This run uses the IHP SG13G2 PDK with a modified .lib file. The gates' delay, capacitance and power values were changed, so the results differ from those of the original IHP SG13G2. The other PDK files (.lef, .gds, wire RC) are unchanged.

--- src/rtl/io_supply_seq_ctrl.sv ---
// IO supply sequencer: debounces a synchronised VDDIO-good, then releases pad isolation and retention in order.
// Optional macro IO_SUPPLY_SEQ_GLITCH_CNT_EN adds glitch_cnt_o, a saturating count of debounce aborts caused by supply loss.
module io_supply_seq_ctrl #(
  parameter int SYNC_STAGES  = 2,
  parameter int DEBOUNCE_CYC = 64,
  parameter int ISO_DLY_CYC  = 8,
  parameter int CNT_W        = 8
) (
  input  logic       clk_i,
  input  logic       rst_ni,
  input  logic       vddio_ok_i,
  input  logic       en_i,
  input  logic       clr_fault_i,
  output logic       io_iso_o,
  output logic       io_ret_o,
  output logic       pad_oe_en_o,
  output logic       pwr_good_o,
  output logic       fault_o,
  output logic [2:0] state_o
`ifdef IO_SUPPLY_SEQ_GLITCH_CNT_EN
  ,
  output logic [7:0] glitch_cnt_o
`endif
);

  typedef enum logic [2:0] {
    ST_OFF      = 3'd0,
    ST_DEBOUNCE = 3'd1,
    ST_ISO_REL  = 3'd2,
    ST_ACTIVE   = 3'd3,
    ST_FAULT    = 3'd4
  } state_t;

  localparam logic [CNT_W-1:0] DEB_LAST = CNT_W'(DEBOUNCE_CYC - 1);
  localparam logic [CNT_W-1:0] ISO_LAST = CNT_W'(ISO_DLY_CYC - 1);
  localparam logic [CNT_W-1:0] CNT_ONE  = CNT_W'(1);

  if (SYNC_STAGES < 2) begin : g_bad_sync
    $error("io_supply_seq_ctrl: SYNC_STAGES must be >= 2");
  end
  if (DEBOUNCE_CYC < 1 || DEBOUNCE_CYC > (1 << CNT_W)) begin : g_bad_deb
    $error("io_supply_seq_ctrl: DEBOUNCE_CYC out of range for CNT_W");
  end
  if (ISO_DLY_CYC < 1 || ISO_DLY_CYC > (1 << CNT_W)) begin : g_bad_iso
    $error("io_supply_seq_ctrl: ISO_DLY_CYC out of range for CNT_W");
  end

  logic [SYNC_STAGES-1:0] r_sync;
  logic                   w_ok_s;
  state_t                 r_state;
  state_t                 w_state_next;
  logic [CNT_W-1:0]       r_cnt;
  logic [CNT_W-1:0]       w_cnt_next;
  logic                   w_glitch_abort;

  // vddio_ok_i is asynchronous; this chain is its only consumer.
  always_ff @(posedge clk_i or negedge rst_ni) begin
    if (!rst_ni) begin
      r_sync <= '0;
    end else begin
      r_sync <= {r_sync[SYNC_STAGES-2:0], vddio_ok_i};
    end
  end

  assign w_ok_s = r_sync[SYNC_STAGES-1];

  always_ff @(posedge clk_i or negedge rst_ni) begin
    if (!rst_ni) begin
      r_state <= ST_OFF;
      r_cnt   <= '0;
    end else begin
      r_state <= w_state_next;
      r_cnt   <= w_cnt_next;
    end
  end

  always_comb begin
    w_state_next   = r_state;
    w_cnt_next     = r_cnt;
    w_glitch_abort = 1'b0;
    unique case (r_state)
      ST_OFF: begin
        if (en_i && w_ok_s) begin
          w_state_next = ST_DEBOUNCE;
          w_cnt_next   = '0;
        end
      end
      ST_DEBOUNCE: begin
        if (!w_ok_s || !en_i) begin
          w_state_next   = ST_OFF;
          w_cnt_next     = '0;
          w_glitch_abort = !w_ok_s;
        end else if (r_cnt == DEB_LAST) begin
          w_state_next = ST_ISO_REL;
          w_cnt_next   = '0;
        end else begin
          w_cnt_next = r_cnt + CNT_ONE;
        end
      end
      // Supply loss outranks a simultaneous software shutdown request.
      ST_ISO_REL: begin
        if (!w_ok_s) begin
          w_state_next = ST_FAULT;
          w_cnt_next   = '0;
        end else if (!en_i) begin
          w_state_next = ST_OFF;
          w_cnt_next   = '0;
        end else if (r_cnt == ISO_LAST) begin
          w_state_next = ST_ACTIVE;
          w_cnt_next   = '0;
        end else begin
          w_cnt_next = r_cnt + CNT_ONE;
        end
      end
      ST_ACTIVE: begin
        if (!w_ok_s) begin
          w_state_next = ST_FAULT;
        end else if (!en_i) begin
          w_state_next = ST_OFF;
        end
      end
      ST_FAULT: begin
        if (clr_fault_i) begin
          w_state_next = ST_OFF;
          w_cnt_next   = '0;
        end
      end
      default: begin
        w_state_next = ST_OFF;
        w_cnt_next   = '0;
      end
    endcase
  end

  // Moore decode only: outputs never depend combinationally on an input.
  always_comb begin
    io_iso_o    = 1'b1;
    io_ret_o    = 1'b1;
    pad_oe_en_o = 1'b0;
    pwr_good_o  = 1'b0;
    fault_o     = 1'b0;
    case (r_state)
      ST_ISO_REL: begin
        io_iso_o = 1'b0;
      end
      ST_ACTIVE: begin
        io_iso_o    = 1'b0;
        io_ret_o    = 1'b0;
        pad_oe_en_o = 1'b1;
        pwr_good_o  = 1'b1;
      end
      ST_FAULT: begin
        fault_o = 1'b1;
      end
      default: ;
    endcase
  end

  assign state_o = r_state;

`ifdef IO_SUPPLY_SEQ_GLITCH_CNT_EN
  logic [7:0] r_glitch_cnt;

  always_ff @(posedge clk_i or negedge rst_ni) begin
    if (!rst_ni) begin
      r_glitch_cnt <= 8'd0;
    end else if (clr_fault_i) begin
      r_glitch_cnt <= 8'd0;
    end else if (w_glitch_abort && (r_glitch_cnt != 8'hFF)) begin
      r_glitch_cnt <= r_glitch_cnt + 8'd1;
    end
  end

  assign glitch_cnt_o = r_glitch_cnt;
`else
  logic w_unused_abort;
  assign w_unused_abort = w_glitch_abort;
`endif

endmodule

--- config.mk ---
export PLATFORM = ihp-sg13g2
export DESIGN_NAME = io_supply_seq_ctrl
export DESIGN_NICKNAME = d
export VERILOG_FILES = /design/src/rtl/io_supply_seq_ctrl.sv
export SDC_FILE = /design/constraint.sdc
export NUM_CORES = 1
export LEC_CHECK = 0
export BUFFER_PORTS_ARGS = -buffer_cell sg13g2_buf_2
export CAP_MARGIN = 30
export CORE_AREA = 24 24 87 90
export DETAILED_ROUTE_END_ITERATION = 7
export DIE_AREA = 0 0 111 114
export GPL_TIMING_DRIVEN = 0
export LIB_FILES = /design/modified/sg13g2_stdcell_typ_1p20V_25C.lib
export SYNTH_ARGS = -nofsm -noshare
export SYNTH_HDL_FRONTEND = slang
export SYNTH_SLANG_ARGS = --single-unit
--- constraint.sdc ---
create_clock -name clk_i -period 2.65 [get_ports clk_i]
set_input_delay 0.265 -clock clk_i [delete_from_list [all_inputs] [get_ports clk_i]]
set_output_delay 0.265 -clock clk_i [all_outputs]
set_load 0.02 [all_outputs]
--- ihp-sg13g2_excerpts/config.mk ---
# Excerpt of ihp-sg13g2/config.mk
# A value set with ?= is a default, which the design's own settings replace.
export DONT_USE_CELLS += \
sg13g2_lgcp_1 \
sg13g2_sighold \
sg13g2_slgcp_1 \
sg13g2_dfrbp_2
export IO_PLACER_V ?= Metal2
export IO_PLACER_H ?= Metal3
export CORE_MARGIN ?= 17.5
export PLACE_DENSITY ?= 0.65
export MIN_ROUTING_LAYER    ?= Metal2
export MAX_ROUTING_LAYER    ?= Metal5
--- ihp-sg13g2_excerpts/tech.lef ---
# Excerpt of ihp-sg13g2/lef/sg13g2_tech.lef
LAYER Metal2
  TYPE ROUTING ;
  DIRECTION VERTICAL ;
  PITCH 0.48 ;
  WIDTH 0.20 ;
END Metal2
LAYER Metal3
  TYPE ROUTING ;
  DIRECTION HORIZONTAL ;
  PITCH 0.42 ;
  WIDTH 0.20 ;
END Metal3
LAYER Metal4
  TYPE ROUTING ;
  DIRECTION VERTICAL ;
  PITCH 0.48 ;
  WIDTH 0.20 ;
END Metal4
LAYER Metal5
  TYPE ROUTING ;
  DIRECTION HORIZONTAL ;
  PITCH 0.42 ;
  WIDTH 0.20 ;
END Metal5
# Excerpt of ihp-sg13g2/lef/sg13g2_stdcell.lef
SITE CoreSite
  CLASS CORE ;
  SIZE 0.48 BY 3.78 ;
END CoreSite
--- ihp-sg13g2_excerpts/setRC.tcl ---
# Excerpt of ihp-sg13g2/setRC.tcl
# Resistance in kohm and capacitance in pF, per um of wire. Final timing uses extracted values instead.
set_layer_rc -layer Metal2 -resistance 2.53519E-03 -capacitance 1.69121E-04
set_layer_rc -layer Metal3 -resistance 1.54329E-03 -capacitance 1.82832E-04
set_layer_rc -layer Metal4 -resistance 6.31424E-04 -capacitance 1.66454E-04
set_layer_rc -layer Metal5 -resistance 6.84051E-04 -capacitance 8.57431E-05
set_wire_rc -signal -resistance 2.07259E-03 -capacitance 1.73072E-04
set_wire_rc -clock -resistance 2.48603E-03 -capacitance 1.44812E-04
--- ihp-sg13g2_excerpts/modified/cells.lib ---
/* modified .lib: these are not the original PDK's values */
/* Excerpt of the modified library that the flow read. Cells: for some kinds of gate, the type with
   the most total area after synthesis of the first run. Some cells of the worst setup path after
   synthesis of the first run are included. Some of that path's arcs have their delay table, with
   only the index points near the path's slews and loads. The other tables are samples, cut to their
   first index points. Everything else is left out. */
/* /design/modified/sg13g2_stdcell_typ_1p20V_25C.lib (modified) */
library (sg13g2_stdcell_typ_1p20V_25C) {
  delay_model : table_lookup;
  capacitive_load_unit (1,pf);
  leakage_power_unit : "1pW";
  time_unit : "1ns";
  voltage_unit : "1V";
  input_threshold_pct_fall : 50;
  input_threshold_pct_rise : 50;
  nom_voltage : 1.2;
  output_threshold_pct_fall : 50;
  output_threshold_pct_rise : 50;
  slew_lower_threshold_pct_fall : 20;
  slew_lower_threshold_pct_rise : 20;
  slew_upper_threshold_pct_fall : 80;
  slew_upper_threshold_pct_rise : 80;
  power_lut_template (POWER_7x7ds1) {
    variable_1 : input_transition_time;
    variable_2 : total_output_net_capacitance;
  }
  lu_table_template (TIMING_DELAY_7x7ds1) {
    variable_1 : input_net_transition;
    variable_2 : total_output_net_capacitance;
  }
  power_lut_template (passive_POWER_7x1ds1) {
    variable_1 : input_transition_time;
  }
  cell (sg13g2_a21oi_1) {
    area : 9.072;
    cell_leakage_power : 269.021;
    pin (Y) {
      direction : "output";
      function : "!((A1*A2)+B1)";
      timing () {
        related_pin : "A1";
        timing_sense : negative_unate;
        timing_type : combinational;
        cell_rise (TIMING_DELAY_7x7ds1) {
          index_1 ("0.0186, 0.0966");
          index_2 ("0.001, 0.0234, 0.039");
          values ( \
            "0.0478484, 0.182277, 0.274111", \
            "0.0741008, 0.215385, 0.307651" \
          );
        }
      }
      internal_power () {
        related_pin : "B1";
        rise_power (POWER_7x7ds1) {
          index_1 ("0.0186, 0.0966");
          index_2 ("0.001, 0.0234, 0.039");
          values ( \
            "0.00317488, 0.00380834, 0.0037499", \
            "0.00309073, 0.00345601, 0.00352401" \
          );
        }
      }
    }
    pin (A1) {
      direction : "input";
      capacitance : 0.00220016;
    }
    pin (A2) {
      direction : "input";
      capacitance : 0.00222613;
    }
    pin (B1) {
      direction : "input";
      capacitance : 0.00210115;
    }
  }
  cell (sg13g2_and2_1) {
    area : 9.072;
    cell_leakage_power : 382.556;
    pin (X) {
      direction : "output";
      function : "(A*B)";
    }
    pin (A) {
      direction : "input";
      capacitance : 0.00236458;
    }
    pin (B) {
      direction : "input";
      capacitance : 0.00235859;
    }
  }
  cell (sg13g2_and4_2) {
    area : 16.3296;
    pin (X) {
      direction : "output";
      function : "(A*B*C*D)";
      timing () {
        related_pin : "C";
        timing_sense : positive_unate;
        timing_type : combinational;
        cell_rise (TIMING_DELAY_7x7ds1) {
          index_1 ("0.0186, 0.0966");
          index_2 ("0.001, 0.0468");
          values ( \
            "0.278973, 0.446777", \
            "0.328275, 0.497316" \
          );
        }
      }
    }
    pin (A) {
      direction : "input";
      capacitance : 0.00220751;
    }
    pin (B) {
      direction : "input";
      capacitance : 0.0023181;
    }
    pin (C) {
      direction : "input";
      capacitance : 0.00231606;
    }
    pin (D) {
      direction : "input";
      capacitance : 0.0023223;
    }
  }
  cell (sg13g2_buf_1) {
    area : 7.2576;
    cell_leakage_power : 249.316;
    pin (X) {
      direction : "output";
      function : "A";
      timing () {
        related_pin : "A";
        timing_sense : positive_unate;
        timing_type : combinational;
        cell_rise (TIMING_DELAY_7x7ds1) {
          index_1 ("0.0186, 0.0966, 0.174");
          index_2 ("0.001, 0.0234");
          values ( \
            "0.0492039, 0.114162", \
            "0.0821446, 0.147736", \
            "0.10275, 0.169071" \
          );
        }
      }
    }
    pin (A) {
      direction : "input";
      capacitance : 0.00196915;
    }
  }
  cell (sg13g2_dfrbpq_1) {
    area : 48.9888;
    cell_leakage_power : 1368.18;
    pin (Q) {
      direction : "output";
      function : "IQ";
      timing () {
        related_pin : "CLK";
        timing_sense : non_unate;
        timing_type : rising_edge;
        cell_rise (TIMING_DELAY_7x7ds1) {
          index_1 ("0.0186, 0.0966");
          index_2 ("0.001, 0.0234, 0.039");
          values ( \
            "0.179759, 0.254789, 0.304603", \
            "0.222965, 0.298657, 0.348604" \
          );
        }
      }
    }
    pin (CLK) {
      direction : "input";
      capacitance : 0.00246502;
      internal_power () {
        rise_power (passive_POWER_7x1ds1) {
          index_1 ("0.0186, 0.0966, 0.174");
          values ( \
            "0.0127038, 0.0122596, 0.0122899" \
          );
        }
      }
    }
    pin (D) {
      direction : "input";
      capacitance : 0.00126346;
    }
    pin (RESET_B) {
      direction : "input";
      capacitance : 0.00452713;
    }
    ff (IQ,IQN) {
      clear : "RESET_B'";
      clocked_on : "CLK";
      next_state : "D";
    }
  }
  cell (sg13g2_inv_1) {
    area : 5.4432;
    cell_leakage_power : 110.256;
    pin (Y) {
      direction : "output";
      function : "!(A)";
      timing () {
        related_pin : "A";
        timing_sense : negative_unate;
        timing_type : combinational;
        cell_rise (TIMING_DELAY_7x7ds1) {
          index_1 ("0.0186, 0.0966");
          index_2 ("0.001, 0.0234, 0.039");
          values ( \
            "0.0224155, 0.0925376, 0.139669", \
            "0.0434184, 0.138843, 0.187853" \
          );
        }
      }
    }
    pin (A) {
      direction : "input";
      capacitance : 0.00217926;
    }
  }
  cell (sg13g2_mux2_1) {
    area : 18.144;
    cell_leakage_power : 337.484;
    pin (X) {
      direction : "output";
      function : "(!S*A0)+(S*A1)";
      timing () {
        related_pin : "A0";
        timing_sense : positive_unate;
        timing_type : combinational;
        cell_fall (TIMING_DELAY_7x7ds1) {
          index_1 ("0.0186, 0.0966");
          index_2 ("0.001, 0.0234");
          values ( \
            "0.176877, 0.312341", \
            "0.234385, 0.371833" \
          );
        }
      }
    }
    pin (A0) {
      direction : "input";
      capacitance : 0.002002;
    }
    pin (A1) {
      direction : "input";
      capacitance : 0.00207692;
    }
    pin (S) {
      direction : "input";
      capacitance : 0.00363622;
    }
  }
  cell (sg13g2_nand3_1) {
    area : 9.072;
    cell_leakage_power : 183.088;
    pin (Y) {
      direction : "output";
      function : "!(A*B*C)";
      timing () {
        related_pin : "C";
        timing_sense : negative_unate;
        timing_type : combinational;
        cell_fall (TIMING_DELAY_7x7ds1) {
          index_1 ("0.0186, 0.0966, 0.174");
          index_2 ("0.001, 0.0234, 0.039");
          values ( \
            "0.0765825, 0.257967, 0.382494", \
            "0.111076, 0.299842, 0.425036", \
            "0.133851, 0.335245, 0.462088" \
          );
        }
      }
    }
    pin (A) {
      direction : "input";
      capacitance : 0.00236141;
    }
    pin (B) {
      direction : "input";
      capacitance : 0.00246778;
    }
    pin (C) {
      direction : "input";
      capacitance : 0.00244292;
    }
  }
  cell (sg13g2_nor2_1) {
    area : 7.2576;
    cell_leakage_power : 135.995;
    pin (Y) {
      direction : "output";
      function : "!(A+B)";
      timing () {
        related_pin : "A";
        timing_sense : negative_unate;
        timing_type : combinational;
        cell_rise (TIMING_DELAY_7x7ds1) {
          index_1 ("0.0186, 0.0966, 0.174");
          index_2 ("0.001, 0.0234, 0.039");
          values ( \
            "0.0616634, 0.254188, 0.386163", \
            "0.0964476, 0.299939, 0.432358", \
            "0.115348, 0.339858, 0.473966" \
          );
        }
      }
    }
    pin (A) {
      direction : "input";
      capacitance : 0.00234132;
    }
    pin (B) {
      direction : "input";
      capacitance : 0.00224768;
    }
  }
  cell (sg13g2_o21ai_1) {
    area : 9.072;
    cell_leakage_power : 272.276;
    pin (Y) {
      direction : "output";
      function : "!((A1+A2)*B1)";
      timing () {
        related_pin : "A2";
        timing_sense : negative_unate;
        timing_type : combinational;
        cell_rise (TIMING_DELAY_7x7ds1) {
          index_1 ("0.0186, 0.0966, 0.174");
          index_2 ("0.001, 0.0234");
          values ( \
            "0.0947438, 0.35051", \
            "0.142394, 0.408227", \
            "0.175838, 0.464608" \
          );
        }
      }
      internal_power () {
        related_pin : "B1";
        rise_power (POWER_7x7ds1) {
          index_1 ("0.0186, 0.0966, 0.174");
          index_2 ("0.001, 0.0234, 0.039");
          values ( \
            "0.00181245, 0.00236207, 0.00235391", \
            "0.00164831, 0.00210947, 0.00215118", \
            "0.001807, 0.00195466, 0.00210059" \
          );
        }
      }
    }
    pin (A1) {
      direction : "input";
      capacitance : 0.00276467;
    }
    pin (A2) {
      direction : "input";
      capacitance : 0.00273929;
    }
    pin (B1) {
      direction : "input";
      capacitance : 0.0026319;
    }
  }
  cell (sg13g2_or4_1) {
    area : 14.5152;
    cell_leakage_power : 158.86;
    pin (X) {
      direction : "output";
      function : "(A+B+C+D)";
      timing () {
        related_pin : "A";
        timing_sense : positive_unate;
        timing_type : combinational;
        cell_rise (TIMING_DELAY_7x7ds1) {
          index_1 ("0.0186, 0.0966");
          index_2 ("0.001, 0.0234, 0.039");
          values ( \
            "0.120239, 0.2442, 0.322849", \
            "0.196921, 0.32061, 0.399286" \
          );
        }
      }
    }
    pin (A) {
      direction : "input";
      capacitance : 0.00222555;
    }
    pin (B) {
      direction : "input";
      capacitance : 0.00214755;
    }
    pin (C) {
      direction : "input";
      capacitance : 0.00211938;
    }
    pin (D) {
      direction : "input";
      capacitance : 0.00204877;
    }
  }
  cell (sg13g2_xor2_1) {
    area : 14.5152;
    cell_leakage_power : 280.922;
    pin (X) {
      direction : "output";
      function : "(A^B)";
      timing () {
        related_pin : "A";
        timing_sense : non_unate;
        timing_type : combinational;
        cell_rise (TIMING_DELAY_7x7ds1) {
          index_1 ("0.0186, 0.0966");
          index_2 ("0.001, 0.0234, 0.039");
          values ( \
            "0.0610752, 0.198294, 0.292274", \
            "0.0908332, 0.232718, 0.327004" \
          );
        }
      }
    }
    pin (A) {
      direction : "input";
      capacitance : 0.00442386;
    }
    pin (B) {
      direction : "input";
      capacitance : 0.00395442;
    }
  }
}
Results with the modified .lib:
Cells and area after synthesis of the first run, for the excerpt's cell types
cells by type
  cell                          number  area (um^2)
  dfrbpq_1                      13      636.9
  o21ai_1                       16      145.2
  a21oi_1                       6       54.4
  nand3_1                       6       54.4
  nor2_1                        7       50.8
  and2_1                        3       27.2
  inv_1                         4       21.8
  mux2_1                        1       18.1
  and4_2                        1       16.3
  buf_1                         2       14.5
  or4_1                         1       14.5
  xor2_1                        1       14.5
  types not in the excerpt (9)  23      230.4
  total                         84      1299.1

Slew, load and delay along the worst setup path after synthesis of the first run
No wires, ideal clock.

start of the path
  path type = register -> register
  launch clock arrival = 0.0000 ns

arcs
  cell      arc       edges         slew at the input (ns)  load capacitance (pF)  arc delay (ns)  output arrival (ns)
  dfrbpq_1  CLK -> Q  rise -> rise  0.0000                  0.0144                 0.2141          0.2141
  and4_2    C -> X    rise -> rise  0.0787                  0.0146                 0.3671          0.5813
  and3_1    C -> X    rise -> rise  0.1104                  0.0094                 0.2796          0.8609
  nand3_1   C -> Y    rise -> fall  0.0980                  0.0020                 0.1197          0.9806
  mux2_1    A0 -> X   fall -> fall  0.0952                  0.0026                 0.2431          1.2236
  o21ai_1   A2 -> Y   fall -> rise  0.0648                  0.0012                 0.1260          1.3496

end of the path
  data arrival time = 1.3496 ns
  required time = 2.4900 ns
  slack = 1.1404 ns

Results with the modified .lib:
==> results_dict.tcl, run 1 <==
set metrics [dict create \
    reg2reg_from "r_cnt[1]" \
    slew_headroom 0.890 \
    hold_path_class "primary input to flip-flop" \
    io-pin-count 13 \
    final-hold-violation-count 0 \
    netlist_instances 84 \
    fillers 258 \
    rows 16 \
    synth_seq_cells 13 \
    fin_tns_setup_ns 0 \
    crit_slowest_cell "and4_2" \
    crit_chain "and4_2 > and3_1 > nand3_1 > mux2_1 > o21ai_1" \
    syn_nets 89 \
    postCtsSetupBuffers 0 \
    antenna_found_initial 0 \
    p_seq_frac 0.582 \
    slew_viol_final 0 \
    vias_per_cell 6.13 \
    io_buffers 12 \
    finalNetCount 109 \
    dp_hpwl_um 1910 \
    endpoint_kind "flip-flop" \
    path_clk_slew_ns 0.08 \
    internal-power_w 0.000477 \
    grt_usage 0.0285 \
    outcome "finished, final reports clean" \
    layout_min_cycle_time_ns 1.67 \
    synthXorXnorAreaFrac 0.0112 \
    path_max_fanout 6 \
    area_delta_synth_final_pct 12.8 \
    wl_per_cell_um 23.6 \
    die_w_um 111 \
    grt_pass1_wl_um 3910 \
    holdPathStages 1 \
    required_ns 2.66 \
    clock_path_buffers 2 \
    drtPass1Iterations 4 \
    syn_area_per_cell_um2 15.5 \
    synth_area_leaders "dfrbpq_1, o21ai_1, a21oi_1, nand3_1, nand2_1" \
    drt-total-wl_um 2430 \
    drv_fanout 0 \
    grt_max_degree 9 \
    p_switching_w 0.000158 \
    clock.fmax_ghz 0.597 \
    totalPowerFinal_w 0.000635 \
    crit_arrival_ns 1.69 \
    pwr-share-clk 0.123 \
    synth_comb_area_leader "simple AND/OR/NAND/NOR gates" \
    worstHoldStart "vddio_ok_i" \
    vias 631 \
    critPathKind "flip-flop to flip-flop" \
    drive_above_1_share 0.165 \
    synth_cell_types 21 \
    grt_overflow_total 0 \
    clk_latency_ns 0.17 \
    ys_seq_area_frac 0.490 \
    final.setup_skew_ns 0.00597 \
    tritoncts "done" \
    yosys.area_share.simple 0.282 \
    most-common-layout-cells "o21ai_1, buf_2, dfrbpq_1" \
    cts_resized 0 \
    die_area_mm2 0.0127 \
    first_global_vias 635 \
    rrSetupSlack_ns 0.98 \
    period_share 0.632 \
    power_leakage_nw 364 \
    synth_mux_area_frac 0.0140 \
    drc 0 \
    power_density_mw_per_mm2 433 \
    r2r_cells 5 \
    clock_sinks 13 \
    p_sw_frac 0.248 \
    worst_pin_slew_ns 0.275 \
    synth-compound-area-share 0.175 \
    hold_end "r_sync[0]" \
    start_kind "flip-flop" \
    yosysTopAreaCell "dfrbpq_1" \
    start_util 0.342 \
    setup_viol 0 \
    cts_made_buffers 3 \
    drv_cap 0 \
    drtIter0Drc 41 \
    postCtsHoldBufs 0 \
    peakVddDrop_mv 1.59 \
    postRouteAntennaNets 0 \
    die-height_um 114 \
    critPathMaxStageDelay_ns 0.41 \
    taps 0 \
    yosysTopAreaCellShare 0.490 \
    gp_congestion 0.487 \
    p_comb_frac 0.295 \
    ctsHtreeMaxLevel 1 \
    rsz0062_at_grt "no" \
    cts_root_buffer "buf_2" \
    syn_area_mm2 0.00130 \
    yosys_warnings 1 \
    n_antenna_cell 0 \
    core_mm2 0.00380 \
    r2r_end "r_cnt[6]" \
]
-- registers in the layout, summed over array words and instances, names as in the netlist --
name	cells
r_cnt	8
r_sync	2
state_o	3
-- cell usage after synthesis --
cell,n
nand3b_1,3
nor3_1,3
or4_1,1
a21o_1,1
buf_1,2
and4_1,1
o21ai_1,16
xor2_1,1
nand2_1,7
nand4_1,1
and2_1,3
nor2_1,7
and4_2,1
dfrbpq_1,13
a221oi_1,1
inv_1,4
and3_1,2
nand2b_1,4
nand3_1,6
a21oi_1,6
mux2_1,1
-- power groups by stage --
stage | logic, W | clock network, W | registers, W
3_3_place_gp | 0.000184 | 0 | 0.000374
4_1_cts | 0.000189 | 0.0000807 | 0.000368
2_1_floorplan | 0.000118 | 0 | 0.000378
3_5_place_dp | 0.000189 | 0 | 0.000375
6_report | 0.000187 | 0.0000780 | 0.000369
5_1_grt | 0.000210 | 0.0000900 | 0.000371
-- per-stage QoR --
stage / area [µm²] / cells / setup WS, ns / utilization / hold slack, ns
2_1_floorplan: 1300 / 84 / 1.14 / - / 0.211
3_3_place_gp: 1410 / 96 / 1.00 / 0.370 / 0.213
3_5_place_dp: 1430 / 99 / 1.01 / 0.376 / 0.212
4_1_cts: 1470 / 103 / 0.960 / 0.385 / 0.164
5_1_grt: 1470 / 103 / 0.839 / 0.385 / 0.143
6_report: 1470 / 103 / 0.976 / 0.385 / 0.175
-- routing by layer --
metal	vias to the layer above	GRT usage	share of wire	routed length, µm
Metal1	346	-	-	-
Metal4	0	0	0.029	71
Metal3	13	0.0418	0.42	1010
Metal2	272	0.0771	0.55	1350
Metal5	-	0	0	0
-- how the worst max path moves through the flow --
stage	startpoint	endpoint	slack (ns)	depth (start not counted)
after detailed placement	r_cnt[2]	r_cnt[6]	1.01	5
after CTS	r_cnt[2]	r_cnt[6]	0.96	5
after global routing	r_cnt[2]	r_cnt[6]	0.84	5
final	r_cnt[1]	r_cnt[6]	0.98	5
after floorplan	r_cnt[2]	r_cnt[6]	1.14	5
after global placement	r_cnt[1]	r_cnt[6]	1.00	5
-- worst max-delay path, delay by kind of cell, from the launching register on --
kind	cells	cell delay (ns)
and+or+nand+nor	3	0.85
AOI/OAI and AO/OA	1	0.15
DFF	1	0.28
muxes	1	0.24
-- cell families (layout without fill, tap and decap cells) --
group / count (synthesis) / count (layout)
AND/OR/NAND/NOR: 39 / 39
XOR/XNOR: 1 / 1
multiplexers: 1 / 1
AO/OA/AOI/OAI: 24 / 24
flip-flops: 13 / 13
buffers and inverters: 6 / 25
-- cell type report --
| class | count | area [µm²] | share of cell area |
|---|---|---|---|
| timing repair buffer | 15 | 131 | 0.0891 |
| buffer | 2 | 14.5 | 0.00990 |
| multi-input combinational | 65 | 626 | 0.427 |
| sequential | 13 | 637 | 0.434 |
| inverter | 4 | 21.8 | 0.0149 |
| clock buffer | 4 | 36.3 | 0.0248 |
(Power assumes the default switching activity.)
==> inputs of run 2 (changes only) <==
Clock period 2.65 ns to 1.4 ns, I/O delays scaled along.
Results with the modified .lib:
==> run 2 against run 1 <==
The flow now finishes with violations (negative setup slack); sequential share of layout area shrank 7.1 points; power grew 120%; clock skew grew 0.0020 ns; combinational power grew to 2.8 times the previous value; clock-buffer cell count is the same; critical path type unchanged; global-route usage grew 0.53 points; register-to-register slack lost 1.1 ns; core utilization grew 8.9 points; largest cell class unchanged.
==> results_dict.tcl, run 2 (same netlist as run 1, synthesis figures left out) <==
set metrics [dict create \
    postCtsHoldBufs 0 \
    power_density_mw_per_mm2 762 \
    grt_overflow_total 0 \
    area_delta_synth_final_pct 38.8 \
    most-common-layout-cells "buf_1, buf_2, o21ai_1" \
    critPathKind "flip-flop to flip-flop" \
    dp_slack_ns -0.230 \
    clock_sinks 13 \
    multi_input_area_um2 650 \
    drt-total-wl_um 3210 \
    utilization 0.474 \
    critPathMaxStageDelay_ns 0.32 \
    taps 0 \
    power_leakage_nw 323 \
    slew_headroom 0.907 \
    postRouteAntennaNets 0 \
    antenna_found_initial 0 \
    io_buffers 12 \
    hold_path_class "primary input to flip-flop" \
    vias_per_cell 6.11 \
    register_area_um2 655 \
    violations "negative setup slack" \
    n_antenna_cell 0 \
    worst_pin_slew_ns 0.232 \
    drc 0 \
    final.setup_skew_ns 0.00799 \
    setup_viol 4 \
    stdcell_area_mm2 0.00180 \
    r2r_cells 9 \
    crit_slowest_cell "and4_2" \
    clk_latency_ns 0.18 \
    final_cells 135 \
    drtIter0Drc 66 \
    io-pin-count 13 \
    clock.fmax_ghz 0.653 \
    rsz0062_at_grt "yes" \
    die-height_um 114 \
    layout_min_cycle_time_ns 1.53 \
    holdPathStages 1 \
    ctsHtreeMaxLevel 1 \
    drive_above_1_share 0.304 \
    core_mm2 0.00380 \
    finalNetCount 141 \
    outcome "finished with violations" \
    dp_hpwl_um 1900 \
    drv_fanout 0 \
    fillers 236 \
    first_global_vias 733 \
    grt_usage 0.0339 \
    drtPass1Iterations 4 \
    rows 16 \
    required_ns 1.45 \
    placed_cell_area_mm2 0.00143 \
    regMostFlops "r_cnt" \
    path_max_fanout 2 \
    wl_per_cell_um 23.8 \
    crit_arrival_ns 1.58 \
    layout_commonest_cell "buf_1" \
    final-hold-violation-count 0 \
    path_clk_slew_ns 0.08 \
    die_area_mm2 0.0127 \
    grt_max_degree 9 \
    crit_chain "and4_2 > buf_1 > buf_2 > nand4_1 > buf_2 > a221oi_1 > buf_1 > nand2b_1 > o21ai_1" \
    endpoint_kind "flip-flop" \
    gp_congestion 0.486 \
    slew_viol_final 0 \
    cts_root_buffer "buf_2" \
    tritoncts "done" \
    vias 825 \
    drv_cap 0 \
    cts_made_buffers 3 \
    clock_path_buffers 2 \
    die_w_um 111 \
    period_share 1.09 \
    totalPowerFinal_w 0.00137 \
    grt_pass1_wl_um 4620 \
    setup_ws_ns -0.131 \
    start_util 0.342 \
    placedCellCount 99 \
    largest_register_ffs 8 \
    peakVddDrop_mv 3.10 \
    start_kind "flip-flop" \
]
==> run 2: cell types whose count changed in the layout (fill, tap and decap cells not counted), sizes merged <==
cell,change
buf,+32
==> run 2: layer usage <==
metal	up-vias	routed length [µm]	GRT usage	part of all wire
Metal1	409	-	-	-
Metal2	369	1730	0.0980	0.54
Metal4	0	284	0.00424	0.088
Metal3	47	1190	0.0418	0.37
Metal5	-	0	0	0
==> run 2: worst paths after layout <==
kind | from | end | slack (ns)
hold reg to reg | r_sync[0] | r_sync[1] | 0.24
setup / recovery | r_cnt[1] | state_o[2] | -0.13
setup reg to reg | r_cnt[1] | state_o[2] | -0.13
max in group asynchronous | rst_ni | r_cnt[0] | 0.97
min in group asynchronous | rst_ni | state_o[2] | 0.32
hold / removal | vddio_ok_i | r_sync[0] | 0.04
==> run 2: timing repair <==
| item | CTS | global route |
|---|---|---|
| setup buffers | 17 | 16 |
| setup endpoints to repair | 9 | 11 |
| cloned | 0 | 0 |
| resized for setup | 8 | 20 |
| pin swaps | 8 | 14 |
==> run 2: area by class of cell <==
class | instances | area share
flip-flops and latches | 13 | 0.363
inverters | 4 | 0.0151
multi-input cells | 65 | 0.360
clock buffers | 4 | 0.0201
repair buffers | 47 | 0.232
plain buffers | 2 | 0.00905
==> run 2: stage by stage <==
stage	hold slack [ns]	TNS (ns)
2_1_floorplan	0.177	-0.0770
3_3_place_gp	0.213	-0.594
3_5_place_dp	0.212	-0.786
4_1_cts	0.0379	-0.170
5_1_grt	0.0192	-1.11
6_report	0.0424	-0.393
==> run 2: critical path: cells and delay by family, from the launching register on <==
family	cells	cell delay (ns)
AO/OA/AOI/OAI	2	0.27
buffers and inverters	4	0.39
flip-flops	1	0.23
AND/OR/NAND/NOR	3	0.51
==> run 2: power by group <==
group / switching (W) / internal [W] / total (W)
clock network: 0.0000763 / 0.0000736 / 0.000150
logic: 0.000237 / 0.000288 / 0.000525
registers: 0.0000366 / 0.000663 / 0.000699
